The PDK used here is ASAP7 with modified .lib files: the timing, capacitance and power values were changed, while the .lef, .gds and wire RC files are unchanged. All results below are for the modified .lib, and differ from what the original PDK gives.

--- src/rtl/dcache_pkg.sv ---
// dcache_pkg: shared FSM encoding, line geometry and tag-width helper for the data cache.
package dcache_pkg;
    typedef enum logic [1:0] {
        IDLE      = 2'd0,
        WRITEBACK = 2'd1,
        FETCH     = 2'd2
    } state_e;

    localparam int OFFSET_BITS = 2;
    localparam int LINE_BYTES  = 4;

    function automatic int tag_width(input int addr_w, input int index_bits);
        return addr_w - index_bits - OFFSET_BITS;
    endfunction
endpackage

--- src/rtl/dcache_line_array.sv ---
// dcache_line_array: valid/dirty/tag/data storage of the direct-mapped cache.
// One shared index serves the combinational read, the byte write and the line fill.
module dcache_line_array
    import dcache_pkg::*;
#(
    parameter int INDEX_BITS = 3,
    parameter int TAG_W      = 3
) (
    input  logic                    clk_i,
    input  logic                    rst_ni,
    input  logic [INDEX_BITS-1:0]   idx_i,
    input  logic                    byte_we_i,
    input  logic [OFFSET_BITS-1:0]  byte_off_i,
    input  logic [7:0]              byte_i,
    input  logic                    fill_i,
    input  logic [TAG_W-1:0]        fill_tag_i,
    input  logic [8*LINE_BYTES-1:0] fill_line_i,
    output logic                    valid_o,
    output logic                    dirty_o,
    output logic [TAG_W-1:0]        tag_o,
    output logic [8*LINE_BYTES-1:0] line_o
);
    localparam int LINES = 1 << INDEX_BITS;

    logic [LINES-1:0]        valid_q, dirty_q;
    logic [TAG_W-1:0]        tag_q  [LINES];
    logic [8*LINE_BYTES-1:0] data_q [LINES];

    assign valid_o = valid_q[idx_i];
    assign dirty_o = dirty_q[idx_i];
    assign tag_o   = tag_q[idx_i];
    assign line_o  = data_q[idx_i];

    always_ff @(posedge clk_i or negedge rst_ni) begin
        if (!rst_ni) begin
            valid_q <= '0;
            dirty_q <= '0;
        end else if (fill_i) begin
            valid_q[idx_i] <= 1'b1;
            dirty_q[idx_i] <= 1'b0;
        end else if (byte_we_i) begin
            dirty_q[idx_i] <= 1'b1;
        end
    end

    // Tag and data storage survive reset; only the valid bits gate their use.
    always_ff @(posedge clk_i) begin
        if (fill_i) begin
            tag_q[idx_i]  <= fill_tag_i;
            data_q[idx_i] <= fill_line_i;
        end else if (byte_we_i) begin
            data_q[idx_i][{byte_off_i, 3'b000} +: 8] <= byte_i;
        end
    end
endmodule

--- src/rtl/dcache_responder.sv ---
// dcache_responder: direct-mapped write-back/write-allocate data cache between CPU and word memory.
// Define DCACHE_STATS_EN to add saturating HIT_COUNT/MISS_COUNT outputs.
module dcache_responder
    import dcache_pkg::*;
#(
    parameter int ADDR_W     = 8,
    parameter int INDEX_BITS = 3
) (
    input  logic                        CLK,
    input  logic                        RESET,
    input  logic                        READ,
    input  logic                        WRITE,
    input  logic [ADDR_W-1:0]           ADDRESS,
    input  logic [7:0]                  WRITEDATA,
    output logic [7:0]                  READDATA,
    output logic                        BUSYWAIT,
    output logic                        MEM_READ,
    output logic                        MEM_WRITE,
    output logic [ADDR_W-OFFSET_BITS-1:0] MEM_ADDRESS,
    output logic [8*LINE_BYTES-1:0]     MEM_WRITEDATA,
    input  logic [8*LINE_BYTES-1:0]     MEM_READDATA,
    input  logic                        MEM_BUSYWAIT
`ifdef DCACHE_STATS_EN
    ,
    output logic [15:0]                 HIT_COUNT,
    output logic [15:0]                 MISS_COUNT
`endif
);
    localparam int TAG_W = tag_width(ADDR_W, INDEX_BITS);

    state_e                  state_q;
    logic [INDEX_BITS-1:0]   idx_q;
    logic [TAG_W-1:0]        tag_q;
    logic                    mem_read_q, mem_write_q;
    logic [ADDR_W-OFFSET_BITS-1:0] mem_addr_q;
    logic [8*LINE_BYTES-1:0] wdata_q;

    logic [TAG_W-1:0]        a_tag, l_tag;
    logic [INDEX_BITS-1:0]   a_idx, arr_idx;
    logic [OFFSET_BITS-1:0]  a_off;
    logic                    idle, req, hit, l_valid, l_dirty;
    logic [8*LINE_BYTES-1:0] l_line;

    assign a_tag   = ADDRESS[ADDR_W-1 -: TAG_W];
    assign a_idx   = ADDRESS[INDEX_BITS+OFFSET_BITS-1:OFFSET_BITS];
    assign a_off   = ADDRESS[OFFSET_BITS-1:0];
    assign idle    = state_q == IDLE;
    assign req     = READ | WRITE;
    assign arr_idx = idle ? a_idx : idx_q;
    assign hit     = idle && l_valid && l_tag == a_tag;

    assign READDATA      = (hit && READ && !WRITE) ? l_line[{a_off, 3'b000} +: 8] : 8'h00;
    assign BUSYWAIT      = RESET && (!idle || (req && !hit));
    assign MEM_READ      = mem_read_q;
    assign MEM_WRITE     = mem_write_q;
    assign MEM_ADDRESS   = mem_addr_q;
    assign MEM_WRITEDATA = wdata_q;

    dcache_line_array #(
        .INDEX_BITS(INDEX_BITS),
        .TAG_W     (TAG_W)
    ) u_lines (
        .clk_i      (CLK),
        .rst_ni     (RESET),
        .idx_i      (arr_idx),
        .byte_we_i  (hit && WRITE),
        .byte_off_i (a_off),
        .byte_i     (WRITEDATA),
        .fill_i     (state_q == FETCH && !MEM_BUSYWAIT),
        .fill_tag_i (tag_q),
        .fill_line_i(MEM_READDATA),
        .valid_o    (l_valid),
        .dirty_o    (l_dirty),
        .tag_o      (l_tag),
        .line_o     (l_line)
    );

    // Index/tag are captured at miss entry so the fill ignores any later ADDRESS change.
    always_ff @(posedge CLK or negedge RESET) begin
        if (!RESET) begin
            state_q     <= IDLE;
            idx_q       <= '0;
            tag_q       <= '0;
            mem_read_q  <= 1'b0;
            mem_write_q <= 1'b0;
            mem_addr_q  <= '0;
            wdata_q     <= '0;
        end else begin
            case (state_q)
                IDLE: if (req && !hit) begin
                    idx_q <= a_idx;
                    tag_q <= a_tag;
                    if (l_valid && l_dirty) begin
                        state_q     <= WRITEBACK;
                        mem_write_q <= 1'b1;
                        mem_addr_q  <= {l_tag, a_idx};
                        wdata_q     <= l_line;
                    end else begin
                        state_q    <= FETCH;
                        mem_read_q <= 1'b1;
                        mem_addr_q <= {a_tag, a_idx};
                    end
                end
                WRITEBACK: if (!MEM_BUSYWAIT) begin
                    state_q     <= FETCH;
                    mem_write_q <= 1'b0;
                    mem_read_q  <= 1'b1;
                    mem_addr_q  <= {tag_q, idx_q};
                    wdata_q     <= '0;
                end
                FETCH: if (!MEM_BUSYWAIT) begin
                    state_q    <= IDLE;
                    mem_read_q <= 1'b0;
                    mem_addr_q <= '0;
                end
                default: state_q <= IDLE;
            endcase
        end
    end

`ifdef DCACHE_STATS_EN
    logic [15:0] hit_cnt_q, miss_cnt_q;

    always_ff @(posedge CLK or negedge RESET) begin
        if (!RESET) begin
            hit_cnt_q  <= '0;
            miss_cnt_q <= '0;
        end else begin
            if (req && hit && hit_cnt_q != 16'hFFFF) hit_cnt_q <= hit_cnt_q + 16'd1;
            if (idle && req && !hit && miss_cnt_q != 16'hFFFF) miss_cnt_q <= miss_cnt_q + 16'd1;
        end
    end

    assign HIT_COUNT  = hit_cnt_q;
    assign MISS_COUNT = miss_cnt_q;
`endif
endmodule

--- config.mk ---
export PLATFORM = asap7
export DESIGN_NAME = dcache_responder
export DESIGN_NICKNAME = d
export VERILOG_FILES = /design/src/rtl/dcache_pkg.sv /design/src/rtl/dcache_line_array.sv /design/src/rtl/dcache_responder.sv
export SDC_FILE = /design/constraint.sdc
export NUM_CORES = 1
export LEC_CHECK = 0
export BUFFER_PORTS_ARGS = -buffer_cell BUFx2_ASAP7_75t_R
export CORE_ASPECT_RATIO = 1.75
export CORE_MARGIN = 1.5
export CORE_UTILIZATION = 55
export CORNER = TC
export CTS_CLUSTER_DIAMETER = 40
export CTS_CLUSTER_SIZE = 25
export DETAILED_ROUTE_END_ITERATION = 8
export PLACE_DENSITY = 0.78
export SYNTH_ARGS = -nofsm -noshare
export SYNTH_HDL_FRONTEND = slang
export SYNTH_SLANG_ARGS = --single-unit
export TC_NLDM_LIB_FILES = /design/modified/asap7sc7p5t_AO_RVT_TT_nldm_211120.lib /design/modified/asap7sc7p5t_INVBUF_RVT_TT_nldm_220122.lib /design/modified/asap7sc7p5t_OA_RVT_TT_nldm_211120.lib /design/modified/asap7sc7p5t_SIMPLE_RVT_TT_nldm_211120.lib /design/modified/asap7sc7p5t_SEQ_RVT_TT_nldm_220123.lib
--- constraint.sdc ---
# times in ps, capacitances in fF
create_clock -name CLK -period 420 [get_ports CLK]
set_input_delay 63 -clock CLK [delete_from_list [all_inputs] [get_ports CLK]]
set_output_delay 63 -clock CLK [all_outputs]
set_load 1 [all_outputs]
--- asap7_excerpts/config.mk ---
# From asap7/config.mk (excerpt)
# A value set with ?= is a default, which the design's own settings replace.
export DONT_USE_CELLS          = *x1p*_ASAP7* *xp*_ASAP7*
export DONT_USE_CELLS          += SDF* ICG*
export PLACE_DENSITY ?= 0.60
export MIN_ROUTING_LAYER       ?= M2
export MIN_CLK_ROUTING_LAYER   ?= M4
export MAX_ROUTING_LAYER       ?= M7
--- asap7_excerpts/tech.lef ---
# From asap7/lef/asap7_tech_1x_201209.lef (excerpt)
LAYER M2
  TYPE ROUTING ;
  DIRECTION HORIZONTAL ;
  WIDTH 0.018 ;
  PITCH 0.045 0.036 ;
END M2
LAYER M3
  TYPE ROUTING ;
  DIRECTION VERTICAL ;
  PITCH 0.036 ;
  WIDTH 0.018 ;
END M3
LAYER M4
  TYPE ROUTING ;
  DIRECTION HORIZONTAL ;
  PITCH 0.048 ;
  WIDTH 0.024 ;
END M4
LAYER M5
  TYPE ROUTING ;
  DIRECTION VERTICAL ;
  PITCH 0.048 ;
  WIDTH 0.024 ;
END M5
LAYER M6
  TYPE ROUTING ;
  DIRECTION HORIZONTAL ;
  PITCH 0.064 ;
  WIDTH 0.032 ;
END M6
LAYER M7
  TYPE ROUTING ;
  DIRECTION VERTICAL ;
  PITCH 0.064 ;
  WIDTH 0.032 ;
  TYPE ROUTING ;
  DIRECTION VERTICAL ;
END M7
# From asap7/lef/asap7sc7p5t_28_R_1x_220121a.lef (excerpt)
SITE asap7sc7p5t
  CLASS CORE ;
  SIZE 0.054 BY 0.270 ;
END asap7sc7p5t
--- asap7_excerpts/setRC.tcl ---
# From asap7/setRC.tcl (excerpt)
# kohm/um and fF/um, for estimates until the routed wires are extracted.
set_layer_rc -layer M2 -resistance 4.62311E-02 -capacitance 1.84542E-01
set_layer_rc -layer M3 -resistance 3.63251E-02 -capacitance 1.53955E-01
set_layer_rc -layer M4 -resistance 2.03083E-02 -capacitance 1.89434E-01
set_layer_rc -layer M5 -resistance 1.93005E-02 -capacitance 1.71593E-01
set_layer_rc -layer M6 -resistance 1.18619E-02 -capacitance 1.76146E-01
set_layer_rc -layer M7 -resistance 1.25311E-02 -capacitance 1.47030E-01
set_wire_rc -signal -resistance 3.23151E-02 -capacitance 1.73323E-01
set_wire_rc -clock -resistance 5.13971E-02 -capacitance 1.44549E-01
--- asap7_excerpts/modified/cells.lib ---
/* Modified .lib (not the original ASAP7 values) */
/* An excerpt, not the whole library; the values are the modified ones that the flow read. It holds,
   for a selection of cell families, the type with the most instances after synthesis (run 1). It
   also covers part of the worst setup path after synthesis (run 1). Some of that path's arcs have
   their delay table, with only the index points near the path's slews and loads. Where several
   tables fit an arc's edges, the slowest sets its delay; tables that set no delay on this path are
   left out. Further tables are examples, with their first few index points only. Units and nominal
   conditions, the same in each file, are given once. Other cells, attributes and tables are
   omitted. */
/* /design/modified/asap7sc7p5t_AO_RVT_TT_nldm_211120.lib (modified) */
library (asap7sc7p5t_AO_RVT_TT_nldm_211120) {
  delay_model : table_lookup;
  capacitive_load_unit (1,ff);
  leakage_power_unit : "1pW";
  time_unit : "1ps";
  voltage_unit : "1V";
  nom_voltage : 0.7;
  lu_table_template (delay_template_7x7_x1) {
    variable_1 : input_net_transition;
    variable_2 : total_output_net_capacitance;
  }
  cell (AO21x1_ASAP7_75t_R) {
    area : 0.08748;
    leakage_power () {
      value : 72.7998;
    }
    pin (Y) {
      direction : output;
      function : "(A1 * A2) + (B)";
      max_capacitance : 46.08;
    }
    pin (A1) {
      direction : input;
      capacitance : 0.561585;
    }
    pin (A2) {
      direction : input;
      capacitance : 0.57572;
    }
    pin (B) {
      direction : input;
      capacitance : 0.576444;
    }
  }
  cell (AOI211x1_ASAP7_75t_R) {
    area : 0.17496;
    pin (Y) {
      direction : output;
      function : "(!A1 * !B * !C) + (!A2 * !B * !C)";
      max_capacitance : 46.08;
      timing () {
        related_pin : "C";
        timing_sense : negative_unate;
        timing_type : combinational;
        when : "(!A1 * A2 * !B)";
        cell_rise (delay_template_7x7_x1) {
          index_1 ("10, 20, 40");
          index_2 ("5.76, 11.52");
          values ( \
            "36.1068, 64.0853", \
            "38.5148, 66.5335", \
            "43.7792, 71.6094" \
          );
        }
      }
    }
    pin (A1) {
      direction : input;
      capacitance : 0.829566;
    }
    pin (A2) {
      direction : input;
      capacitance : 0.914109;
    }
    pin (B) {
      direction : input;
      capacitance : 0.889479;
    }
    pin (C) {
      direction : input;
      capacitance : 0.973832;
    }
  }
}
/* /design/modified/asap7sc7p5t_INVBUF_RVT_TT_nldm_220122.lib (modified) */
library (asap7sc7p5t_INVBUF_RVT_TT_nldm_211120) {
  lu_table_template (delay_template_7x7_x1) {
    variable_1 : input_net_transition;
    variable_2 : total_output_net_capacitance;
  }
  power_lut_template (power_template_7x7_x1) {
    variable_1 : input_transition_time;
    variable_2 : total_output_net_capacitance;
  }
  cell (BUFx2_ASAP7_75t_R) {
    area : 0.0729;
    leakage_power () {
      value : 96.8625;
    }
    pin (Y) {
      direction : output;
      function : "A";
      max_capacitance : 92.16;
      internal_power () {
        related_pin : "A";
        rise_power (power_template_7x7_x1) {
          index_1 ("5, 10");
          index_2 ("1.44, 2.88, 5.76");
          values ( \
            "0.208552, 0.218525, 0.227531", \
            "0.204178, 0.213323, 0.223522" \
          );
        }
      }
    }
    pin (A) {
      direction : input;
      capacitance : 0.45948;
    }
  }
  cell (BUFx3_ASAP7_75t_R) {
    area : 0.08748;
    pin (Y) {
      direction : output;
      function : "A";
      max_capacitance : 92.16;
      timing () {
        related_pin : "A";
        timing_sense : positive_unate;
        timing_type : combinational;
        cell_rise (delay_template_7x7_x1) {
          index_1 ("10, 20");
          index_2 ("5.76, 11.52");
          values ( \
            "22.2985, 29.7102", \
            "25.3433, 32.6755" \
          );
        }
      }
    }
    pin (A) {
      direction : input;
      capacitance : 0.541447;
    }
  }
  cell (INVx1_ASAP7_75t_R) {
    area : 0.04374;
    leakage_power () {
      value : 21.9983;
    }
    pin (Y) {
      direction : output;
      function : "!A";
      max_capacitance : 46.08;
      timing () {
        related_pin : "A";
        timing_sense : negative_unate;
        timing_type : combinational;
        cell_rise (delay_template_7x7_x1) {
          index_1 ("5, 10, 20");
          index_2 ("0.72, 1.44, 2.88");
          values ( \
            "8.49579, 12.1047, 19.1579", \
            "10.7002, 14.2876, 21.2949", \
            "14.2596, 18.7804, 26.0325" \
          );
        }
      }
    }
    pin (A) {
      direction : input;
      capacitance : 0.539337;
    }
  }
}
/* /design/modified/asap7sc7p5t_OA_RVT_TT_nldm_211120.lib (modified) */
library (asap7sc7p5t_OA_RVT_TT_nldm_211120) {
  lu_table_template (delay_template_7x7_x1) {
    variable_1 : input_net_transition;
    variable_2 : total_output_net_capacitance;
  }
  power_lut_template (power_template_7x7_x1) {
    variable_1 : input_transition_time;
    variable_2 : total_output_net_capacitance;
  }
  cell (OAI22x1_ASAP7_75t_R) {
    area : 0.1458;
    leakage_power () {
      value : 65.0993;
    }
    pin (Y) {
      direction : output;
      function : "(!A1 * !A2) + (!B1 * !B2)";
      max_capacitance : 46.08;
      timing () {
        related_pin : "B1";
        timing_sense : negative_unate;
        timing_type : combinational;
        when : "(A1 * A2 * !B2)";
        cell_rise (delay_template_7x7_x1) {
          index_1 ("40, 80, 160");
          index_2 ("0.72, 1.44, 2.88");
          values ( \
            "14.4521, 16.9314, 21.4725", \
            "18.5769, 21.6749, 27.1418", \
            "24.4367, 28.4825, 35.5738" \
          );
        }
      }
      internal_power () {
        related_pin : "B2";
        when : "(!A1 * A2 * !B1)";
        rise_power (power_template_7x7_x1) {
          index_1 ("5, 10, 20");
          index_2 ("0.72, 1.44");
          values ( \
            "0.516888, 0.518017", \
            "0.508706, 0.508903", \
            "0.501813, 0.504537" \
          );
        }
      }
    }
    pin (A1) {
      direction : input;
      capacitance : 1.12378;
    }
    pin (A2) {
      direction : input;
      capacitance : 1.26861;
    }
    pin (B1) {
      direction : input;
      capacitance : 1.02769;
    }
    pin (B2) {
      direction : input;
      capacitance : 1.17788;
    }
  }
}
/* /design/modified/asap7sc7p5t_SIMPLE_RVT_TT_nldm_211120.lib (modified) */
library (asap7sc7p5t_SIMPLE_RVT_TT_nldm_211120) {
  lu_table_template (delay_template_7x7_x1) {
    variable_1 : input_net_transition;
    variable_2 : total_output_net_capacitance;
  }
  cell (AND2x2_ASAP7_75t_R) {
    area : 0.08748;
    leakage_power () {
      value : 68.9016;
    }
    pin (Y) {
      direction : output;
      function : "(A * B)";
      max_capacitance : 92.16;
    }
    pin (A) {
      direction : input;
      capacitance : 0.410827;
    }
    pin (B) {
      direction : input;
      capacitance : 0.447374;
    }
  }
  cell (AND5x2_ASAP7_75t_R) {
    area : 0.2916;
    pin (Y) {
      direction : output;
      function : "(A * B * C * D * E)";
      max_capacitance : 368.64;
      timing () {
        related_pin : "E";
        timing_sense : positive_unate;
        timing_type : combinational;
        cell_rise (delay_template_7x7_x1) {
          index_1 ("40, 80");
          index_2 ("5.76, 11.52");
          values ( \
            "73.0098, 90.194", \
            "78.789, 96.1536" \
          );
        }
      }
    }
    pin (A) {
      direction : input;
      capacitance : 0.847803;
    }
    pin (B) {
      direction : input;
      capacitance : 0.806625;
    }
    pin (C) {
      direction : input;
      capacitance : 0.831145;
    }
    pin (D) {
      direction : input;
      capacitance : 0.805475;
    }
    pin (E) {
      direction : input;
      capacitance : 0.794694;
    }
  }
  cell (NAND2x1_ASAP7_75t_R) {
    area : 0.08748;
    leakage_power () {
      value : 41.9683;
    }
    pin (Y) {
      direction : output;
      function : "(!A) + (!B)";
      max_capacitance : 46.08;
      timing () {
        related_pin : "B";
        timing_sense : negative_unate;
        timing_type : combinational;
        cell_rise (delay_template_7x7_x1) {
          index_1 ("10, 20");
          index_2 ("0.72, 1.44");
          values ( \
            "8.33284, 10.7983", \
            "10.9129, 13.7595" \
          );
        }
      }
    }
    pin (A) {
      direction : input;
      capacitance : 0.861459;
    }
    pin (B) {
      direction : input;
      capacitance : 0.861588;
    }
  }
  cell (NOR2x1_ASAP7_75t_R) {
    area : 0.08748;
    leakage_power () {
      value : 50.8789;
    }
    pin (Y) {
      direction : output;
      function : "(!A * !B)";
      max_capacitance : 46.08;
      timing () {
        related_pin : "A";
        timing_sense : negative_unate;
        timing_type : combinational;
        cell_rise (delay_template_7x7_x1) {
          index_1 ("5, 10, 20");
          index_2 ("0.72, 1.44, 2.88");
          values ( \
            "7.12204, 9.27502, 13.5164", \
            "8.27587, 10.4459, 14.7093", \
            "10.1078, 12.5224, 16.8088" \
          );
        }
      }
    }
    pin (A) {
      direction : input;
      capacitance : 0.75102;
    }
    pin (B) {
      direction : input;
      capacitance : 0.762885;
    }
  }
  cell (OR2x2_ASAP7_75t_R) {
    area : 0.08748;
    leakage_power () {
      value : 88.6097;
    }
    pin (Y) {
      direction : output;
      function : "(A) + (B)";
      max_capacitance : 92.16;
    }
    pin (A) {
      direction : input;
      capacitance : 0.481381;
    }
    pin (B) {
      direction : input;
      capacitance : 0.494726;
    }
  }
  cell (OR4x1_ASAP7_75t_R) {
    area : 0.10206;
    pin (Y) {
      direction : output;
      function : "(A) + (B) + (C) + (D)";
      max_capacitance : 46.08;
      timing () {
        related_pin : "D";
        timing_sense : positive_unate;
        timing_type : combinational;
        cell_fall (delay_template_7x7_x1) {
          index_1 ("5, 10, 20, 40");
          index_2 ("0.72, 1.44, 2.88");
          values ( \
            "30.8062, 34.2256, 39.7687", \
            "31.6551, 35.064, 40.6062", \
            "33.2212, 36.6476, 42.1893", \
            "36.0874, 39.5039, 45.0174" \
          );
        }
      }
    }
    pin (A) {
      direction : input;
      capacitance : 0.566366;
    }
    pin (B) {
      direction : input;
      capacitance : 0.524262;
    }
    pin (C) {
      direction : input;
      capacitance : 0.520388;
    }
    pin (D) {
      direction : input;
      capacitance : 0.53887;
    }
  }
  cell (TIEHIx1_ASAP7_75t_R) {
    area : 0.04374;
    leakage_power () {
      value : 0.587478;
    }
    pin (H) {
      direction : output;
      function : "1";
    }
  }
  cell (XNOR2x2_ASAP7_75t_R) {
    area : 0.16038;
    leakage_power () {
      value : 141.922;
    }
    pin (Y) {
      direction : output;
      function : "(A * B) + (!A * !B)";
      max_capacitance : 92.16;
      timing () {
        related_pin : "A";
        timing_sense : positive_unate;
        timing_type : combinational;
        when : "B";
        cell_rise (delay_template_7x7_x1) {
          index_1 ("5, 10, 20");
          index_2 ("1.44, 2.88");
          values ( \
            "16.0878, 18.8028", \
            "16.936, 19.6507", \
            "18.5876, 21.2933" \
          );
        }
      }
    }
    pin (A) {
      direction : input;
      capacitance : 1.04074;
    }
    pin (B) {
      direction : input;
      capacitance : 1.00617;
    }
  }
}
/* /design/modified/asap7sc7p5t_SEQ_RVT_TT_nldm_220123.lib (modified) */
library (asap7sc7p5t_SEQ_RVT_TT_nldm_220123) {
  lu_table_template (delay_template_7x7) {
    variable_1 : input_net_transition;
    variable_2 : total_output_net_capacitance;
  }
  power_lut_template (passive_power_template_7x1) {
    variable_1 : input_transition_time;
  }
  cell (DFFASRHQNx1_ASAP7_75t_R) {
    area : 0.37908;
    pin (QN) {
      direction : output;
      function : "IQN";
      max_capacitance : 46.08;
      timing () {
        related_pin : "CLK";
        timing_sense : non_unate;
        timing_type : rising_edge;
        cell_fall (delay_template_7x7) {
          index_1 ("5, 10");
          index_2 ("1.44, 2.88, 5.76");
          values ( \
            "52.3197, 60.4945, 72.5808", \
            "53.8721, 62.0509, 74.1371" \
          );
        }
      }
    }
    pin (CLK) {
      direction : input;
      capacitance : 0.41198;
    }
    pin (D) {
      direction : input;
      capacitance : 0.499894;
    }
    pin (RESETN) {
      direction : input;
      capacitance : 0.658413;
    }
    pin (SETN) {
      direction : input;
      capacitance : 0.960711;
    }
    ff (IQN,IQNN) {
      clear : "!SETN";
      clocked_on : "CLK";
      next_state : "!D";
      preset : "!RESETN";
    }
  }
  cell (DFFHQNx1_ASAP7_75t_R) {
    area : 0.2916;
    leakage_power () {
      value : 135.545;
    }
    pin (QN) {
      direction : output;
      function : "IQN";
      max_capacitance : 46.08;
    }
    pin (CLK) {
      direction : input;
      capacitance : 0.422515;
      internal_power () {
        when : "(!D * !QN)";
        fall_power (passive_power_template_7x1) {
          index_1 ("5, 10, 20");
          values ( \
            "0.619744, 0.616037, 0.609666" \
          );
        }
      }
    }
    pin (D) {
      direction : input;
      capacitance : 0.497352;
    }
    ff (IQN,IQNN) {
      clocked_on : "CLK";
      next_state : "!D";
    }
  }
}
(results with the modified .lib)
; ---- The excerpt's cells in the synthesized netlist (run 1)
[synth_cells_by_type]
columns = cell_type, n, area_um2
row1 = OAI22x1, 376, 54.821
row2 = DFFHQNx1, 280, 81.648
row3 = BUFx2, 120, 8.748
row4 = AO21x1, 72, 6.299
row5 = INVx1, 70, 3.062
row6 = DFFASRHQNx1, 64, 24.261
row7 = NAND2x1, 38, 3.324
row8 = OR2x2, 32, 2.799
row9 = OR4x1, 31, 3.164
row10 = AND2x2, 29, 2.537
row11 = BUFx3, 13, 1.137
row12 = NOR2x1, 10, 0.875
row13 = AND5x2, 4, 1.166
row14 = AOI211x1, 1, 0.175
row15 = XNOR2x2, 1, 0.160
row16 = TIEHIx1, 1, 0.044
row17 = other types (26), 270, 31.741
row18 = all cells, 1412, 225.961

; ---- Cell delays on the worst setup path before layout (run 1)
; OpenSTA, ideal clock, no wires.
[synth_launch]
kind = register -> register
launch_clock_arrival_ps = 0.0
[synth_path_arcs]
columns = cell_type, pins, edge_in_out, in_slew_ps, fanout, load_fF, arc_delay_ps, t_out_ps
row1 = DFFASRHQNx1, CLK -> QN, rise -> fall, 0.0, 4, 3.02, 59.5, 59.5
row2 = BUFx4f, A -> Y, fall -> fall, 35.2, 10, 8.06, 30.9, 90.4
row3 = AO21x2, A2 -> Y, fall -> fall, 17.6, 9, 4.87, 29.1, 119.6
row4 = NAND2x1, B -> Y, fall -> rise, 19.2, 2, 0.99, 11.8, 131.3
row5 = BUFx3, A -> Y, rise -> rise, 14.5, 10, 5.83, 23.8, 155.1
row6 = AOI221x1, A2 -> Y, rise -> fall, 19.9, 1, 0.54, 15.0, 170.1
row7 = OR4x1, D -> Y, fall -> fall, 19.7, 3, 1.93, 38.5, 208.6
row8 = AO32x1, B1 -> Y, fall -> fall, 18.8, 1, 0.97, 28.0, 236.6
row9 = AOI211x1, C -> Y, fall -> rise, 11.4, 10, 6.69, 41.0, 277.6
row10 = AND5x2, E -> Y, rise -> rise, 78.1, 7, 5.69, 78.3, 355.9
row11 = BUFx12f, A -> Y, rise -> rise, 46.3, 10, 9.12, 26.0, 381.9
row12 = AOI22x1, B1 -> Y, rise -> fall, 12.4, 8, 9.89, 31.3, 413.3
row13 = OAI22x1, B1 -> Y, fall -> rise, 58.2, 1, 0.50, 15.5, 428.7
[synth_capture]
t_arrival_ps = 428.7
t_required_ps = 400.8
path_slack_ps = -28.0

(results with the modified .lib)
==> flow_summary.yaml, run 1 <==
status:
  status: "finished, violations left"
  violations: "negative setup slack"
route:
  drtAntennaViolNets: 0
  routed_via_density: 8.46
  num_vias: 16600
  drc: 0
  wirelength_microns: 6000
  dr.pass1.iters: 4
  wire_per_inst_microns: 3.05
  drt_iter0_drc: 471
synthesis:
  async_flop_share: 0.186
  synth_cell_types: 42
  synth_area_leaders: "DFFHQNx1 36%, OAI22x1 24%, DFFASRHQNx1 11%"
  ys_ff_latch: 344
  netlist_instances: 1412
  synth.most_common_cell: "OAI22x1"
  yosysTopAreaCell: "DFFHQNx1"
  synth_area_per_cell_sq_um: 0.160
  synth_area_sq_um: 226
  ys_warn_count: 1
  ys_top_cells_by_count: "376 x OAI22x1, 280 x DFFHQNx1, 120 x BUFx2"
  yosysSeqAreaShare: 0.469
  synth_top_area_share: 0.361
  synthFlopType: "DFFHQNx1"
clock_tree:
  clock-sinks: 344
  clk_pin_slew_ps: 24
  htreeDepth: 1
  clk_latency_ps: 84
  cts_inserted_buffers: 17
  cts_root_buffer: "BUFx8"
  cts.path.max_buffers: 3
  cts_tree: "built"
  cts_hold_buf: 0
sta:
  whs_ps: 4.84
  tightest_slew_ps: 179
  fin_ws_ps: -97.1
  grt_setup_unrepaired: "true"
  max_clock_freq_mhz: 1930
  fin_skew_ps: 12.8
  fin_crit_ps: 517
  drv_slew: 0
  slew_headroom: 0.439
  timing.final.crit_share: 1.23
  hold_viol_final: 0
  setup_viol: 308
global_route:
  use_m2: 0.258
  grt_max_degree: 65
  grt_use_m3: 0.294
  grt_pass1_vias: 15200
  overflow: 0
  grt_use_m4: 0.0232
  grt_util_all_layers: 0.128
  busiest_layer: "M3"
  grt_pass1_wl_microns: 8890
floorplan:
  die_w_microns: 18.3
  pin_count: 102
  core-area_sq_um: 404
  dieArea_sq_um: 546
  start_util: 0.559
  placementRows: 98
  die_y_microns: 29.8
critical_path:
  startpoint_type: "register"
  r2r_end: "u_lines.data_q[1][22]$_DFFE_PP_"
  cp_data_required_time_ps: 357
  end_kind: "output port"
  critPathMaxFanout: 11
  critPathKind: "register to output port"
  r2r_cells: 15
  r2r_start: "state_q[1]$_DFFE_PN0P_"
  reg2reg_slack_ps: -39
  arrival_ps: 454
finish:
  nets: 1817
  area_growth_pct: 20.5
  fillers: 1825
  n_antenna_cell: 0
  layout-drive-gt1-share: 0.374
  stdcell_count: 1967
  final_cell_area_sq_um: 272
worst_hold_path:
  min_from: "MEM_BUSYWAIT"
  holdPathEnd: "state_q[0]$_DFFE_PN0P_"
  hp-class: "input port to register"
  whs_path_depth: 2
place:
  globalplace.congestion: 0.607
  post-place-ws_ps: -25.9
  placed_area_sq_um: 256
  dp_cells: 1876
  portBuffers: 101
  hpwl_microns: 4450
run:
  cap_violations: 0
power_and_ir_drop:
  power.total_uw: 6560
  powerDensity_nw_per_um2: 24100
  vdd_drop_max_mv: 9.87
  power_leakage_uw: 0.146
[power by group]
group | internal [uW] | leakage, uW | switching, uW
sequential | 2020 | 0.0447 | 447
combinational | 1960 | 0.0957 | 1500
clock | 329 | 0.00608 | 293
total | 4320 | 0.146 | 2240
[registers in the layout, summed over array words and instances, names as in the netlist, 2 cells and up]
signal / count
u_lines.valid_q: 8
u_lines.data_q: 256
MEM_WRITEDATA: 32
tag_q: 3
MEM_ADDRESS: 6
u_lines.dirty_q: 8
state_q: 2
idx_q: 3
u_lines.tag_q: 24
[repair_timing]
| action | CTS | global route |
|---|---|---|
| setup endpoints to repair | 296 | 312 |
| pin swaps | 62 | 29 |
| cloned | 3 | 0 |
| setup buffers | 50 | 12 |
| resized for setup | 67 | 6 |
[how the worst max path moves through the flow]
stage | from | end | slack (ps) | depth (start not counted)
final | state_q[1]$_DFFE_PN0P_ | READDATA[2] | -97 | 12
after global routing | state_q[0]$_DFFE_PN0P_ | READDATA[6] | -103 | 13
after floorplan | state_q[1]$_DFFE_PN0P_ | u_lines.data_q[1][1]$_DFFE_PP_ | -19 | 11
after detailed placement | state_q[0]$_DFFE_PN0P_ | READDATA[4] | -26 | 12
after global placement | state_q[0]$_DFFE_PN0P_ | READDATA[4] | -24 | 12
after CTS | state_q[1]$_DFFE_PN0P_ | READDATA[4] | -87 | 12
[critical path: stages (launching register included)]
cell	delay, ps
DFFASRHQNx1	69
BUFx6f	28
BUFx3	18
NAND3x1	18
OA21x2	24
AO21x2	32
BUFx12f	26
BUFx3	26
OAI22x1	11
OR4x1	44
OA211x2	28
OA21x2	17
BUFx6f	15
[area by class of cell]
class	count	area, sq um	share of cell area
multi-input cells	856	106	0.389
inverters	70	3.09	0.0114
flip-flops and latches	344	106	0.389
tie cells	64	2.80	0.0103
well taps	196	5.72	0.0210
clock buffers	24	5.53	0.0203
clock inverters	2	0.248	0.000910
repair buffers	411	43.2	0.159
[metrics by stage]
step | setup TNS [ps] | util
2_1_floorplan | -4212 | -
3_3_place_gp | -792 | 0.634
3_5_place_dp | -1313 | 0.634
4_1_cts | -5595 | 0.669
5_1_grt | -11722 | 0.673
6_report | -9897 | 0.673
[logic make-up after synthesis]
family / Yosys count / synth area share
AO/OA/AOI/OAI: 657 / 0.382
flip-flops: 344 / 0.469
buffers and inverters: 212 / 0.0647
AND/OR/NAND/NOR: 197 / 0.0838
XOR/XNOR: 1 / 0.000710
other: 1 / 0.000194
[layout by cell type, fill, tap and decap left out, types with 2 or more instances in the layout]
cell	Yosys	routed
BUFx12f	4	13
NAND2x2	0	2
OA31x2	2	2
AND5x2	4	4
NOR2x1	10	10
BUFx4f	2	4
OR4x1	31	31
BUFx16f	0	14
AO211x2	2	2
AO21x2	1	7
DFFASRHQNx1	64	64
OA211x2	19	19
BUFx2	120	99
BUFx6f	2	102
OR3x2	0	4
BUFx3	13	198
AND3x1	18	18
AOI221x1	3	3
AO21x1	72	66
AND4x2	0	2
OR2x2	32	32
AOI21x1	19	19
BUFx8	0	3
OAI22x1	376	376
AND4x1	7	5
TIEHIx1	1	64
OA22x2	11	11
AND2x2	29	28
AND2x4	1	2
AO221x1	4	3
OR3x1	25	21
INVx1	70	69
OAI21x1	6	6
OA21x2	104	104
BUFx10	0	2
NAND2x1	38	37
AOI22x1	32	32
DFFHQNx1	280	280
[per-layer routing]
metal	up-vias	part of all wire	wire length [microns]
M6	0	0.00017	1
M4	143	0.096	573
M2	9375	0.31	1860
M1	5926	-	-
M5	2	0.047	280
M3	1187	0.55	3290
M7	-	0	0
Note: power is estimated with default switching activity, not from simulation.
==> inputs of run 2 (changes only) <==
CORE_UTILIZATION = 65   (was 55)
PLACE_DENSITY = 0.86   (was 0.78)
clock period = 621 ps   (was 420 ps; I/O delays follow)
(results with the modified .lib)
==> run 2 against run 1 <==
  * The flow now finishes without violations
  * Cell area shrank 12%
  * First-iteration DRC count shrank 25%
  * Clock power shrank 34%
  * Non-clock buffer count shrank 273
  * Critical path type unchanged
==> flow_summary.yaml, run 2 (synthesized netlist as in run 1, its figures left out) <==
critical_path:
  critPathKind: "register to output port"
  cp_data_required_time_ps: 528
  arrival_ps: 518
  startpoint_type: "register"
  end_kind: "output port"
  critPathMaxFanout: 31
clock_tree:
  cts_inserted_buffers: 17
  clk_latency_ps: 79
  htreeDepth: 1
  cts_hold_buf: 0
  clk_pin_slew_ps: 18
  clock-sinks: 344
  cts_root_buffer: "BUFx8"
  cts.path.max_buffers: 3
  cts_tree: "built"
global_route:
  overflow: 0
  grt_pass1_wl_microns: 7900
  grt_max_degree: 76
  grt_util_all_layers: 0.132
  grt_pass1_vias: 13600
route:
  drtAntennaViolNets: 0
  routed_via_density: 8.97
  wl_m2_microns: 1660
  wirelength_microns: 5310
  dr.pass1.iters: 4
  drt_iter0_drc: 355
  num_vias: 15000
  drc: 0
  wire_per_inst_microns: 3.17
  wl_m4_microns: 531
  wl_m3_microns: 2880
finish:
  area_growth_pct: 6.10
  n_antenna_cell: 0
  final_common_cell: "OAI22x1"
  top_register: "u_lines.data_q"
  fillers: 1560
  nets: 1543
  layout-drive-gt1-share: 0.253
  largest_reg_flops: 256
  final_cell_mix: "376 x OAI22x1, 280 x DFFHQNx1, 107 x BUFx2, 104 x OA21x2, 70 x INVx1"
place:
  globalplace.congestion: 0.611
  portBuffers: 101
  post-place-ws_ps: 74.9
  hpwl_microns: 3810
worst_hold_path:
  hp-class: "input port to async pin"
floorplan:
  pin_count: 102
  placementRows: 90
  die_w_microns: 17.1
  core-area_sq_um: 341
  dieArea_sq_um: 473
  die_y_microns: 27.7
  start_util: 0.662
power_and_ir_drop:
  p_seq_frac: 0.436
  switching_power_uw: 1390
  vdd_drop_max_mv: 4.69
  power_leakage_uw: 0.101
  p_int_uw: 2440
  powerDensity_nw_per_um2: 16000
  pwr-share-clk: 0.107
  power.total_uw: 3830
  combinationalPowerShare: 0.457
  p_sw_frac: 0.362
sta:
  grt_setup_unrepaired: "false"
  fin_skew_ps: 8.46
  hold_viol_final: 0
  max_clock_freq_mhz: 1640
  fin_ws_ps: 9.46
  fin_crit_ps: 612
  slew_headroom: 0.151
  drv_slew: 0
  setup_viol: 0
  tns_ps: 0
  whs_ps: 20.1
  tightest_slew_ps: 272
  timing.final.crit_share: 0.985
run:
  cap_violations: 0
status:
  status: "finished clean"
run 2: cell types whose count changed in the layout (fill, tap and decap cells not counted), sizes merged:
cell,change
BUF,-274
INV,-1
NAND2,-1
run 2: through the flow:
| stage | utilization | cells | cell area [sq um] |
|---|---|---|---|
| after floorplan | - | 1475 | 229 |
| final | 0.703 | 1675 | 240 |
| after CTS | 0.702 | 1673 | 240 |
| after global routing | 0.703 | 1675 | 240 |
| after global placement | 0.686 | 1649 | 234 |
| after detailed placement | 0.686 | 1649 | 234 |
run 2: worst max-delay path, stage by stage (launching register included):
cell and delay [ps]:
DFFASRHQNx1 73, BUFx3 37, AO21x2 34, NAND2x1 38, AO21x2 44, BUFx6f 35, OAI22x1 19, OR4x1 37
OR2x2 21, OA211x2 25, OA21x2 17, BUFx2 17
run 2: final cells by class:
cell class	count	area (sq um)	share of cell area
Clock buffer	23	5.45	0.0227
Multi-Input combinational cell	855	105	0.440
Inverter	70	3.06	0.0128
Sequential cell	344	106	0.442
Timing Repair Buffer	138	11.7	0.0488
Tap cell	180	5.25	0.0219
Clock inverter	1	0.102	0.000426
Tie cell	64	2.80	0.0117
run 2: worst paths after layout:
kind	startpoint	end	slack, ps	depth (start not counted)
max in group asynchronous	RESET	u_lines.dirty_q[0]$_DFFE_PN0P_	492	2
worst max register to register	state_q[0]$_DFFE_PN0P_	u_lines.data_q[5][23]$_DFFE_PP_	65	11
worst max-delay path	state_q[0]$_DFFE_PN0P_	READDATA[2]	9	11
worst min-delay path	RESET	MEM_WRITEDATA[27]$_DFFE_PN0P_	20	1
min in group CLK	ADDRESS[5]	tag_q[0]$_DFFE_PN0P_	38	2
worst min register to register	u_lines.data_q[3][20]$_DFFE_PP_	u_lines.data_q[3][20]$_DFFE_PP_	45	1
run 2: metal layers:
layer,global-route usage,vias up,part of all wire
M4,0.0168,116,0.10
M6,0,0,0
M7,0,-,0
M1,-,5375,-
M5,0.0371,0,0.045
M2,0.282,8484,0.31
M3,0.299,1054,0.54
run 2: power groups by stage:
stage	Combinational, uW	Sequential [uW]	Clock (uW)
3_5_place_dp	1720	1690	0
2_1_floorplan	1470	1660	0
5_1_grt	1800	1690	427
3_3_place_gp	1710	1690	0
4_1_cts	1730	1670	409
6_report	1750	1670	412
run 2: what timing repair did:
item                       CTS  global route
resized for setup            0             0
setup endpoints to repair    0             8
setup buffers                0             2
